[config.mk]
export PLATFORM = ihp-sg13g2
export DESIGN_NAME = seq_detector_p
export DESIGN_NICKNAME = d
export VERILOG_FILES = /design/src/rtl/seq_detector_p.sv
export SDC_FILE = /design/constraint.sdc
export NUM_CORES = 1
export LEC_CHECK = 0
export BUFFER_PORTS_ARGS = -buffer_cell sg13g2_buf_2
export CAP_MARGIN = 40
export CORE_ASPECT_RATIO = 1.1
export CORE_MARGIN = 20
export CORE_UTILIZATION = 51
export DETAILED_ROUTE_END_ITERATION = 10
export GPL_TIMING_DRIVEN = 1
export PLACE_DENSITY_LB_ADDON = 0.2
export SKIP_LAST_GASP = 1
export SLEW_MARGIN = 20
export SYNTH_ARGS = -nofsm -noshare
export SYNTH_HDL_FRONTEND = slang
export SYNTH_SLANG_ARGS = --single-unit
[constraint.sdc]
create_clock -name clk -period 1.2 [get_ports clk]
set_clock_uncertainty 0.15 [all_clocks]
set_input_delay 0.06 -clock clk [delete_from_list [all_inputs] [get_ports clk]]
set_output_delay 0.06 -clock clk [all_outputs]
set_load 0.01 [all_outputs]
[src/rtl/seq_detector_p.sv]
//==============================================================================
// Module   : seq_detector_p
// Purpose  : Loadable N-symbol pattern detector with optional overlapping
//            matches and a saturating match counter.
// Revision : 1.0 - initial release
//==============================================================================
`default_nettype none

module seq_detector_p #(
    parameter int W  = 2,
    parameter int N  = 3,
    parameter int CW = 8
) (
    input  logic          clk,
    input  logic          reset,
    input  logic [W-1:0]  num,
    input  logic          valid,
    input  logic          load,
    input  logic [W-1:0]  pat_in,
    input  logic          overlap,
    output logic          ans,
    output logic [CW-1:0] match_cnt,
    output logic          armed
);

    localparam int IW = $clog2(N);
    localparam int FW = $clog2(N + 1);
    localparam logic [FW-1:0] C_FILL_FULL = FW'(N);
    localparam logic [IW-1:0] C_IDX_LAST  = IW'(N - 1);

    typedef enum logic [1:0] {
        S_EMPTY   = 2'd0,
        S_LOADING = 2'd1,
        S_ARMED   = 2'd2
    } state_t;

    state_t                 state_q, state_d;
    logic [IW-1:0]          idx_q, idx_d;
    logic [FW-1:0]          fill_q, fill_d;
    // Pattern is stored reversed (p[0] at the top) so it lines up with the
    // history, whose newest symbol sits at index 0.
    logic [N-1:0][W-1:0]    pat_q, pat_d;
    logic [N-1:0][W-1:0]    hist_q, hist_d;
    logic [CW-1:0]          cnt_q, cnt_d;
    logic                   ans_q, ans_d;
    logic                   armed_q;

    logic [N-1:0][W-1:0]    w_hist_sh;
    logic [FW-1:0]          w_fill_sh;

    always_comb begin
        state_d   = state_q;
        idx_d     = idx_q;
        fill_d    = fill_q;
        pat_d     = pat_q;
        hist_d    = hist_q;
        cnt_d     = cnt_q;
        ans_d     = 1'b0;
        w_hist_sh = {hist_q[N-2:0], num};
        w_fill_sh = (fill_q == C_FILL_FULL) ? fill_q : fill_q + 1'b1;

        unique case (state_q)
            S_EMPTY, S_ARMED: begin
                if (load) begin
                    pat_d[N-1] = pat_in;
                    idx_d      = IW'(1);
                    fill_d     = '0;
                    cnt_d      = '0;
                    state_d    = S_LOADING;
                end else if (state_q == S_ARMED && valid) begin
                    hist_d = w_hist_sh;
                    fill_d = w_fill_sh;
                    if (w_fill_sh == C_FILL_FULL && w_hist_sh == pat_q) begin
                        ans_d = 1'b1;
                        if (cnt_q != '1) begin
                            cnt_d = cnt_q + 1'b1;
                        end
                        if (!overlap) begin
                            fill_d = '0;
                        end
                    end
                end
            end
            S_LOADING: begin
                if (load) begin
                    for (int k = 0; k < N; k++) begin
                        if (k == N - 1 - int'(idx_q)) begin
                            pat_d[k] = pat_in;
                        end
                    end
                    if (idx_q == C_IDX_LAST) begin
                        state_d = S_ARMED;
                    end else begin
                        idx_d = idx_q + 1'b1;
                    end
                end
            end
            default: begin
                state_d = S_EMPTY;
            end
        endcase
    end

    always_ff @(posedge clk or posedge reset) begin
        if (reset) begin
            state_q <= S_EMPTY;
            idx_q   <= '0;
            fill_q  <= '0;
            pat_q   <= '0;
            hist_q  <= '0;
            cnt_q   <= '0;
            ans_q   <= 1'b0;
            armed_q <= 1'b0;
        end else begin
            state_q <= state_d;
            idx_q   <= idx_d;
            fill_q  <= fill_d;
            pat_q   <= pat_d;
            hist_q  <= hist_d;
            cnt_q   <= cnt_d;
            ans_q   <= ans_d;
            armed_q <= (state_d == S_ARMED);
        end
    end

    assign ans       = ans_q;
    assign match_cnt = cnt_q;
    assign armed     = armed_q;

endmodule

`default_nettype wire
Word-level counts from Yosys, hierarchy flattened
Cells that the tools add are included.
{"block": "op_classes", "add_sub_neg": 4, "n_mul": 0, "n_div": 0, "order_cmp": 0, "eq_ne": 14, "n_shift": 0, "n_mux": 27, "bitwise_logic": 1, "reduce_logical": 16}
{"op": "$logic_not A32 Y1", "count": 1}
{"op": "$mux W8", "count": 4}
{"op": "$mux W2", "count": 15}
{"op": "$pmux W2 S2", "count": 3}
{"op": "$reduce_and A4 Y1", "count": 3}
{"op": "$eq A2 B2 Y1 const B", "count": 5}
{"op": "$reduce_and A3 Y1", "count": 3}
{"op": "$add A8 B1 Y8 const B", "count": 1}
{"op": "$ne A2 B2 Y1 const B", "count": 4}
{"op": "$ne A8 B8 Y1 const B", "count": 1}
{"op": "$reduce_bool A2 Y1", "count": 4}
{"op": "$eq A6 B6 Y1", "count": 1}
{"op": "$mux W6", "count": 1}
{"op": "$add A2 B1 Y2 const B", "count": 2}
{"op": "$mux W1", "count": 4}
{"op": "$eq A2 B3 Y1 const A", "count": 1}
{"op": "$eq A3 B3 Y1 const A", "count": 1}
{"op": "$sub A2 B2 Y3 const A", "count": 1}
{"op": "$eq A2 B1 Y1 const B", "count": 1}
{"op": "$logic_and A1 B1 Y1", "count": 2}
{"op": "$logic_not A2 Y1", "count": 1}
{"op": "$reduce_and A2 Y1", "count": 1}
{"op": "$reduce_or A2 Y1", "count": 1}
{"op": "$not A1 Y1", "count": 1}
{"block": "totals", "register_bits": 26, "latchBits": 0, "mem_bits_rw": 0, "rom_bits": 0, "in_bits": 9, "output_inout_bits": 10, "wordCells": 73, "mem_count": 0}

Longest topological paths before layout
Gate-level depths: netlist (run 1).
{"block": "depth", "ltp_word": 8, "ltp_mapped": 7}

Worst setup path after synthesis (run 1)
OpenSTA, ideal clock, no wires.
{"block": "synth_timing", "kind": "reg2reg", "startpoint": "register pat_q[0] in the netlist's numbering", "endpoint": "register cnt_q[0] (netlist: match_cnt[0])", "setup_ps": 117, "arrival_time_ps": 1019, "required_time_ps": 933, "setup_slack_ps": -86, "stages_incl_launch_ff": 6, "path_buffers": 0, "period_less_slack_ps": 1286, "path_cell_list": "dfrbpq_1 > xnor2_1 > nand4_1 > nor4_2 > mux2_1 > a21o_1"}
{"block": "synth_between", "elab_chain_len": 4}
{"item": "from (decl)", "line": "42", "source": "logic [N-1:0][W-1:0] pat_q, pat_d;"}
{"item": "from (signal assigned)", "line": "118", "source": "pat_q <= pat_d;"}
{"item": "$eq A6 B6 Y1", "line": "73", "source": "if (w_fill_sh == C_FILL_FULL && w_hist_sh == pat_q) begin"}
{"item": "$logic_and A1 B1 Y1", "line": "73"}
{"item": "$reduce_bool A2 Y1 (no source line)"}
{"item": "$reduce_and A4 Y1 (no source line)"}
{"item": "to (signal assigned)", "line": "120", "source": "cnt_q <= cnt_d;"}
{"item": "to (decl)", "line": "44", "source": "logic [CW-1:0] cnt_q, cnt_d;"}
No other way between the ends.
A chain may end at the register's enable or synchronous reset.

Final worst setup path (run 1)
Ends and elaborated chain as after synthesis.

==> results.sh, run 1 <==
export IMPL_grt_use_metal2=0.167
export IMPL_dr_total_vias=1208
export IMPL_tns_ns=-0.300
export IMPL_p_per_area_nw_per_um2=795
export IMPL_fp_row_count=18
export IMPL_wl_per_cell_um=23.4
export IMPL_worstSetupStartpointType="flip-flop"
export IMPL_cts_buffer_depth=2
export IMPL_syn2layout_area_growth_pct=29.5
export IMPL_use_metal4=0
export IMPL_endpoint_kind="flip-flop"
export IMPL_yosysTopAreaCell="dfrbpq_1"
export IMPL_r2r_end="match_cnt[0]"
export IMPL_period_needed_ns=1.27
export IMPL_rsz0062_at_grt="true"
export IMPL_drive_above_1_share=0.244
export IMPL_ys_top_cells_by_count="dfrbpq_1, nand2_1, o21ai_1, inv_1, mux2_1"
export IMPL_yosys_cell_count_top_type="dfrbpq_1"
export IMPL_synth_comb_area_leader="simple AND/OR/NAND/NOR gates"
export IMPL_totalPowerFinal_uw=2410
export IMPL_synth_simple_area_share=0.235
export IMPL_vias_per_cell=6.01
export IMPL_max_freq_ghz=0.785
export IMPL_r2r_start="pat_q[0]"
export IMPL_grt_pass1_wl_mm=7.45
export IMPL_path_max_fanout=6
export IMPL_ys_ff_latch=25
export IMPL_violations="negative setup slack"
export IMPL_hpwlAfterDp_mm=3.37
export IMPL_clk_pin_slew_ns=0.08
export IMPL_overflow=0
export IMPL_synthFlopType="dfrbpq_1"
export IMPL_syn_area_um2=2340
export IMPL_drv_fanout=0
export IMPL_drc_errors=0
export IMPL_gp_congestion=0.491
export IMPL_max_vdd_ir_drop_uv=6930
export IMPL_drt_pass1_iter_count=4
export IMPL_worst_pin_slew_ns=0.244
export IMPL_dieArea_um2=11600
export IMPL_synth_area_per_cell_um2=17.7
export IMPL_grt_pass1_vias=1164
export IMPL_ys_top_cells_by_area="dfrbpq_1, mux2_1, nand2_1, o21ai_1, a21o_1"
export IMPL_required_ns=1.16
export IMPL_num_io_pins=19
export IMPL_cts_root_buf="buf_2"
export IMPL_hold_ws_ns=0.000383
export IMPL_cts_max_level=2
export IMPL_taps=0
export IMPL_hp_class="in2async"
export IMPL_grt_max_degree=9
export IMPL_clk_latency_ns=0.21
export IMPL_cap_violations=0
export IMPL_worstRegToRegCells=7
export IMPL_grt_metal3_usage=0.0815
export IMPL_drtIter0Drc=63
export IMPL_hold_violations=0
export IMPL_synth_top_cell_area_share=0.523
export IMPL_n_antenna_cell=0
export IMPL_antenna_left=0
export IMPL_crit_end="match_cnt[0]"
export IMPL_numClockSinks=25
export IMPL_fin_nets=209
export IMPL_chipHeight_um=111
export IMPL_ys_seq_area_frac=0.523
export IMPL_drt_total_wl_mm=4.71
export IMPL_ys_warnings_count=1
export IMPL_outcome="finished with violations"
export IMPL_critPathLaunch="pat_q[0]"
export IMPL_syn_inst=132
export IMPL_port_buffers=18
export IMPL_yosysUniqueCellTypes=25
export IMPL_tritoncts="built"
export IMPL_slew_headroom=0.903
export IMPL_power_leakage_uw=0.102
export IMPL_grt_util_all_layers=0.0592
export IMPL_numCtsBuffers=5
export IMPL_synthMuxAreaShare=0.0705
export IMPL_antenna_found_initial=0
export IMPL_synth_compound_area_share=0.101
export IMPL_die_w_um=105
export IMPL_fp_coreArea_um2=4380
export IMPL_r2r_slack_ns=-0.07
export IMPL_min_period_over_period=1.06
export IMPL_synth_xor_area_frac=0.0372
export IMPL_setup_viol=10
export IMPL_synthesis_nets=141
export IMPL_setup_ws_ns=-0.0732
export IMPL_critPathArrivalTime_ns=1.23
export IMPL_start_util=0.535
export IMPL_critical_path_class="reg2reg"
export IMPL_top_usage_layer="Metal2"
export IMPL_slew_viol_final=0
where the power goes:
part / total [uW] / switching (uW) / internal (uW)
clock: 280 / 188 / 91.7
combinational: 636 / 300 / 336
sequential: 1500 / 97.7 / 1400
total: 2410 / 586 / 1830
stage by stage:
step                std cells   util  worst slack (ns)  instance area [um^2]
floorplan                 132      -           -0.0483                  2340
global placement          178  0.620           -0.0388                  2710
detailed placement        178  0.620           -0.0778                  2710
CTS                       197  0.675           -0.0609                  2950
global route              201  0.693            -0.158                  3030
finish                    201  0.693           -0.0732                  3030
cells by family after synthesis:
| group | count (synthesis) |
|---|---|
| multiplexers | 9 |
| flip-flops | 25 |
| buffers and inverters | 12 |
| AND/OR/NAND/NOR | 57 |
| AO/OA/AOI/OAI | 23 |
| XOR/XNOR | 6 |
metal layers:
layer / wire, um / up-vias
Metal1: - / 617
Metal2: 2730 / 550
Metal3: 1750 / 41
Metal4: 226 / 0
Metal5: 0 / -
timing repair:
action | in CTS | in global routing
hold endpoints to repair | 12 | 1
pin swaps | 8 | 4
endpoints found under the setup margin | 10 | 16
setup buffers | 4 | 3
resized for setup | 10 | 9
hold buffers | 7 | 1
critical path, cell delays in order (launching register included):
cell and delay, ns:
dfrbpq_2 0.22, xnor2_1 0.09, nand4_1 0.13, buf_4 0.11, nor4_2 0.14, buf_2 0.13
mux2_1 0.11, a21o_1 0.10
state kept, by name (all words and copies together), names as in the netlist:
| register | cells |
|---|---|
| match_cnt | 8 |
| pat_q | 6 |
| hist_q | 4 |
| fill_q | 2 |
| idx_q | 2 |
| ans | 1 |
| armed | 1 |
| state_q | 1 |
worst min path at each step:
stage          startpoint           end  slack [ns]
2_1_floorplan   pat_in[0]      pat_q[4]        0.02
3_5_place_dp    pat_in[0]      pat_q[4]        0.10
6_report            reset  match_cnt[7]      0.0004
4_1_cts              load           ans       -0.02
5_1_grt             reset      pat_q[5]       0.009
3_3_place_gp    pat_in[1]      pat_q[5]        0.11
layout make-up:
cell class | instances | area [um^2]
Clock buffer | 5 | 45.4
Clock inverter | 3 | 16.3
Fill cell | 212 | 1340
Inverter | 8 | 43.5
Multi-Input combinational cell | 95 | 1070
Sequential cell | 25 | 1240
Timing Repair Buffer | 65 | 619
cells in the final DEF (no fill, tap or decap), types with 7 or more instances in the layout:
cell,netlist,routed
inv_1,8,11
buf_2,0,29
dlygate4sd3_1,0,8
o21ai_1,10,10
mux2_1,8,8
a21o_1,7,7
buf_1,3,30
dfrbpq_1,25,19
nand2_1,18,15
No activity file was read; power rests on OpenSTA's default activity.
==> run 2: changes to the inputs <==
--- a/config.mk
+++ b/config.mk
@@ -13,6 +13,7 @@
 export DETAILED_ROUTE_END_ITERATION = 10
 export GPL_TIMING_DRIVEN = 1
 export PLACE_DENSITY_LB_ADDON = 0.2
+export SKIP_CTS_REPAIR_TIMING = 1
 export SKIP_LAST_GASP = 1
 export SLEW_MARGIN = 20
 export SYNTH_ARGS = -nofsm -noshare
==> run 2 against run 1 <==
The flow still finishes with violations (negative setup slack). Wire length rose by 0.17%. Flip-flop and latch count did not move. Core utilization fell by 1.3 points. Setup slack improved by 0.014 ns. Register-to-register slack barely moved. Critical path depth did not move. Count of clock-buffer cells in the layout did not move. Cell area fell by 1.9%. Via count fell by 3.1%. First-iteration DRC count fell by 1.6%. Die area did not move. Non-clock buffer count fell by 4.
==> results.sh, run 2 (synthesis gave the netlist of run 1 again) <==
export IMPL_outcome="finished with violations"
export IMPL_violations="negative setup slack"
export IMPL_required_ns=1.14
export IMPL_pre_cts_ws_ns=-0.0778
export IMPL_power_leakage_uw=0.104
export IMPL_drv_fanout=0
export IMPL_clk_pin_slew_ns=0.08
export IMPL_path_max_fanout=6
export IMPL_totalPowerFinal_uw=2420
export IMPL_stdcell_count=197
export IMPL_critical_path_class="reg2reg"
export IMPL_mostFrequentLayoutCells="buf_1, buf_2, dfrbpq_1"
export IMPL_taps=0
export IMPL_crit_chain="xnor2_1 -> nand4_1 -> buf_4 -> nor4_2 -> buf_2 -> nand4_1 -> o21ai_1"
export IMPL_setup_viol=10
export IMPL_slew_viol_final=0
export IMPL_max_vdd_ir_drop_uv=9710
export IMPL_tns_ns=-0.378
export IMPL_critPathArrivalTime_ns=1.20
export IMPL_cts_max_level=2
export IMPL_wl_per_cell_um=23.9
export IMPL_antenna_left=0
export IMPL_syn2layout_area_growth_pct=27.0
export IMPL_grt_max_degree=9
export IMPL_dr_total_vias=1171
export IMPL_fp_row_count=18
export IMPL_fin_area_um2=2980
export IMPL_largest_reg_flops=8
export IMPL_crit_path_frequent_cell="nand4_1"
export IMPL_min_period_over_period=1.05
export IMPL_worst_pin_slew_ns=0.241
export IMPL_drt_total_wl_mm=4.71
export IMPL_worstRegToRegCells=7
export IMPL_drt_pass1_iter_count=4
export IMPL_vias_per_cell=5.94
export IMPL_p_per_area_nw_per_um2=813
export IMPL_setup_ws_ns=-0.0595
export IMPL_rsz0062_at_grt="true"
export IMPL_period_needed_ns=1.26
export IMPL_num_io_pins=19
export IMPL_die_w_um=105
export IMPL_grt_pass1_vias=1100
export IMPL_clk_latency_ns=0.21
export IMPL_antenna_found_initial=0
export IMPL_cap_violations=0
export IMPL_n_antenna_cell=0
export IMPL_final_common_cell="buf_1"
export IMPL_drive_above_1_share=0.223
export IMPL_hold_violations=0
export IMPL_overflow=0
export IMPL_worst_path_largest_cell_delay_ns=0.22
export IMPL_worstSetupStartpointType="flip-flop"
export IMPL_max_freq_ghz=0.794
export IMPL_placed_cells=178
export IMPL_numCtsBuffers=5
export IMPL_dieArea_um2=11600
export IMPL_cp_slowest_cell="dfrbpq_2"
export IMPL_gp_congestion=0.491
export IMPL_grt_pass1_wl_mm=6.88
export IMPL_r2r_start="pat_q[5]"
export IMPL_post_dp_cell_area_um2=2710
export IMPL_numClockSinks=25
export IMPL_chipHeight_um=111
export IMPL_drtIter0Drc=62
export IMPL_fin_nets=205
export IMPL_slew_headroom=0.904
export IMPL_cts_root_buf="buf_2"
export IMPL_port_buffers=18
export IMPL_grt_util_all_layers=0.0542
export IMPL_r2r_slack_ns=-0.06
export IMPL_hpwlAfterDp_mm=3.37
export IMPL_hp_class="in2async"
export IMPL_start_util=0.535
export IMPL_tritoncts="built"
export IMPL_fp_coreArea_um2=4380
export IMPL_cts_buffer_depth=2
export IMPL_endpoint_kind="flip-flop"
export IMPL_drc_errors=0
export IMPL_r2r_end="match_cnt[2]"
## run 2: how the worst max path moves through the flow
stage	start	endpoint	depth (start not counted)
after global routing	pat_q[1]	match_cnt[2]	7
after global placement	hist_q[0]	match_cnt[0]	6
after CTS	hist_q[0]	match_cnt[0]	6
after detailed placement	hist_q[0]	match_cnt[0]	6
after floorplan	pat_q[5]	match_cnt[0]	5
final	pat_q[5]	match_cnt[2]	7
## run 2: cell type report
class | instances | area (um^2)
sequential | 25 | 1230
timing repair buffer | 61 | 568
clock buffer | 5 | 45.4
clock inverter | 3 | 16.3
fill | 221 | 1400
inverter | 8 | 43.5
multi-input combinational | 95 | 1070
## run 2: routing by layer
layer	global-route usage	part of all wire	routed length [um]
Metal2	0.148	0.59	2780
Metal5	0	0	0
Metal4	0	0.036	172
Metal3	0.0784	0.37	1760
## run 2: stage by stage
stage | hold slack [ns] | utilization
4_1_cts | -0.120 | 0.634
3_3_place_gp | 0.105 | 0.620
6_report | 0.00202 | 0.680
2_1_floorplan | 0.0189 | -
5_1_grt | 0.00863 | 0.680
3_5_place_dp | 0.104 | 0.620
## run 2: power breakdown
part | switching (uW) | internal (uW)
registers | 97.3 | 1400
clock network | 187 | 91.6
logic | 296 | 350
## run 2: critical path, delay by kind of cell (launching register included)
family	cells	cell delay [ns]
AOI/OAI and AO/OA	1	0.06
xor gates and xnor gates	1	0.09
buffers and inverters	2	0.26
DFF	1	0.22
and+or+nand+nor	3	0.34
==> run 3: changes to the inputs <==
--- a/config.mk
+++ b/config.mk
@@ -6,7 +6,7 @@
 export NUM_CORES = 1
 export LEC_CHECK = 0
 export BUFFER_PORTS_ARGS = -buffer_cell sg13g2_buf_2
-export CAP_MARGIN = 40
+export CAP_MARGIN = 20
 export CORE_ASPECT_RATIO = 1.1
 export CORE_MARGIN = 20
 export CORE_UTILIZATION = 51
==> constraint.sdc (replaced) <==
create_clock -name clk -period 1.2 [get_ports clk]
set_clock_uncertainty 0.15 [all_clocks]
set_input_delay 0.18 -clock clk [delete_from_list [all_inputs] [get_ports clk]]
set_output_delay 0.18 -clock clk [all_outputs]
set_load 0.01 [all_outputs]
==> run 3 against run 2 <==
The flow still finishes with violations (negative setup slack). Non-clock buffer count fell by 3. Sequential power hardly changed. Highest routed layer unchanged. Via count shrank 3.0%. Clock power shrank 7%.
==> results.sh, run 3 (synthesis gave the netlist of run 1 again) <==
export IMPL_outcome="finished with violations"
export IMPL_violations="negative setup slack"
export IMPL_cts_max_level=2
export IMPL_cp_slowest_cell="dfrbpq_1"
export IMPL_n_antenna_cell=0
export IMPL_hpwlAfterDp_mm=3.35
export IMPL_clk_pin_slew_ns=0.08
export IMPL_dr_total_vias=1136
export IMPL_worst_pin_slew_ns=0.271
export IMPL_drc_errors=0
export IMPL_path_max_fanout=4
export IMPL_required_ns=1.15
export IMPL_fin_nets=202
export IMPL_slew_headroom=0.892
export IMPL_fin_area_um2=2890
export IMPL_largest_reg_flops=8
export IMPL_post_dp_cell_area_um2=2780
export IMPL_drtIter0Drc=43
export IMPL_grt_pass1_wl_mm=6.69
export IMPL_mostFrequentLayoutCells="buf_1, buf_2, dfrbpq_1"
export IMPL_dieArea_um2=11600
export IMPL_port_buffers=18
export IMPL_max_vdd_ir_drop_uv=11000
export IMPL_endpoint_kind="flip-flop"
export IMPL_drive_above_1_share=0.227
export IMPL_tritoncts="built"
export IMPL_drt_total_wl_mm=4.33
export IMPL_cts_root_buf="buf_2"
export IMPL_antenna_found_initial=0
export IMPL_num_io_pins=19
export IMPL_hold_violations=0
export IMPL_gp_congestion=0.494
export IMPL_syn2layout_area_growth_pct=23.4
export IMPL_setup_viol=8
export IMPL_tns_ns=-0.368
export IMPL_worst_path_largest_cell_delay_ns=0.21
export IMPL_antenna_left=0
export IMPL_fp_row_count=18
export IMPL_wl_per_cell_um=22.3
export IMPL_drt_pass1_iter_count=4
export IMPL_taps=0
export IMPL_drv_fanout=0
export IMPL_overflow=0
export IMPL_cpLargestDelayFamily="simple AND/OR/NAND/NOR gates"
export IMPL_hp_class="in2reg"
export IMPL_clk_latency_ns=0.20
export IMPL_critical_path_class="reg2reg"
export IMPL_slew_viol_final=0
export IMPL_worstSetupStartpointType="flip-flop"
export IMPL_setup_ws_ns=-0.0875
export IMPL_start_util=0.535
export IMPL_power_leakage_uw=0.108
export IMPL_crit_chain="xnor2_1 -> nand3_1 -> buf_4 -> buf_1 -> or3_2 -> mux2_1 -> a21o_1"
export IMPL_cap_violations=0
export IMPL_period_needed_ns=1.29
export IMPL_pre_cts_ws_ns=-0.139
export IMPL_numClockSinks=25
export IMPL_cts_buffer_depth=2
export IMPL_vias_per_cell=5.86
export IMPL_final_common_cell="buf_1"
export IMPL_numCtsBuffers=5
export IMPL_grt_pass1_vias=1106
export IMPL_max_freq_ghz=0.777
export IMPL_critPathArrivalTime_ns=1.24
export IMPL_min_period_over_period=1.07
export IMPL_rsz0062_at_grt="true"
export IMPL_fp_coreArea_um2=4380
export IMPL_p_per_area_nw_per_um2=802
export IMPL_grt_util_all_layers=0.0534
export IMPL_crit_buf_inv=2
export IMPL_die_w_um=105
export IMPL_hold_ws_ns=0.0155
export IMPL_chipHeight_um=111
export IMPL_grt_max_degree=9
-- run 3: cell types whose count changed in the layout (fill, tap and decap cells not counted), sizes merged --
cell / delta
buf: +3
dlygate4sd3: -6
-- run 3: layout make-up --
type | count | area (um^2)
clock buffer | 5 | 45.4
clock inverter | 3 | 16.3
fill | 223 | 1490
inverter | 8 | 43.5
multi-input combinational | 95 | 1060
sequential | 25 | 1230
timing repair buffer | 58 | 494
-- run 3: worst min-delay path, delay by kind of cell --
kind | cells | cell delay, ns
AND/OR/NAND/NOR | 1 | 0.04
buffers and inverters | 1 | 0.07
AO/OA/AOI/OAI | 1 | 0.05
-- run 3: power breakdown --
part	internal [uW]	total (uW)	switching, uW
clock network	91.2	260	168
logic	296	566	270
registers	1400	1490	93.8
total	1780	2320	532
-- run 3: metrics by stage --
step	std cells	total power, uW	util
2_1_floorplan	132	1840	-
3_3_place_gp	184	2010	0.634
3_5_place_dp	184	2030	0.634
4_1_cts	192	2290	0.648
5_1_grt	194	2430	0.660
6_report	194	2320	0.660
-- run 3: routing by layer --
metal	share of wire	global-route usage	vias up	wire [um]
Metal4	0.034	0	0	149
Metal5	0	0	-	0
Metal1	-	-	605	-
Metal3	0.39	0.0800	37	1710
Metal2	0.57	0.142	494	2470
-- run 3: worst paths after layout --
| check | slack, ns | cells after the start | endpoint | from |
|---|---|---|---|---|
| max in group asynchronous | 0.49 | 3 | match_cnt[5] | reset |
| max reg2reg | -0.09 | 7 | match_cnt[0] | hist_q[1] |
| max | -0.09 | 7 | match_cnt[0] | hist_q[1] |
| min reg2reg | 0.19 | 2 | match_cnt[7] | match_cnt[7] |
| min in group asynchronous | 0.18 | 2 | state_q[0] | reset |
| min | 0.02 | 3 | pat_q[5] | pat_in[1] |
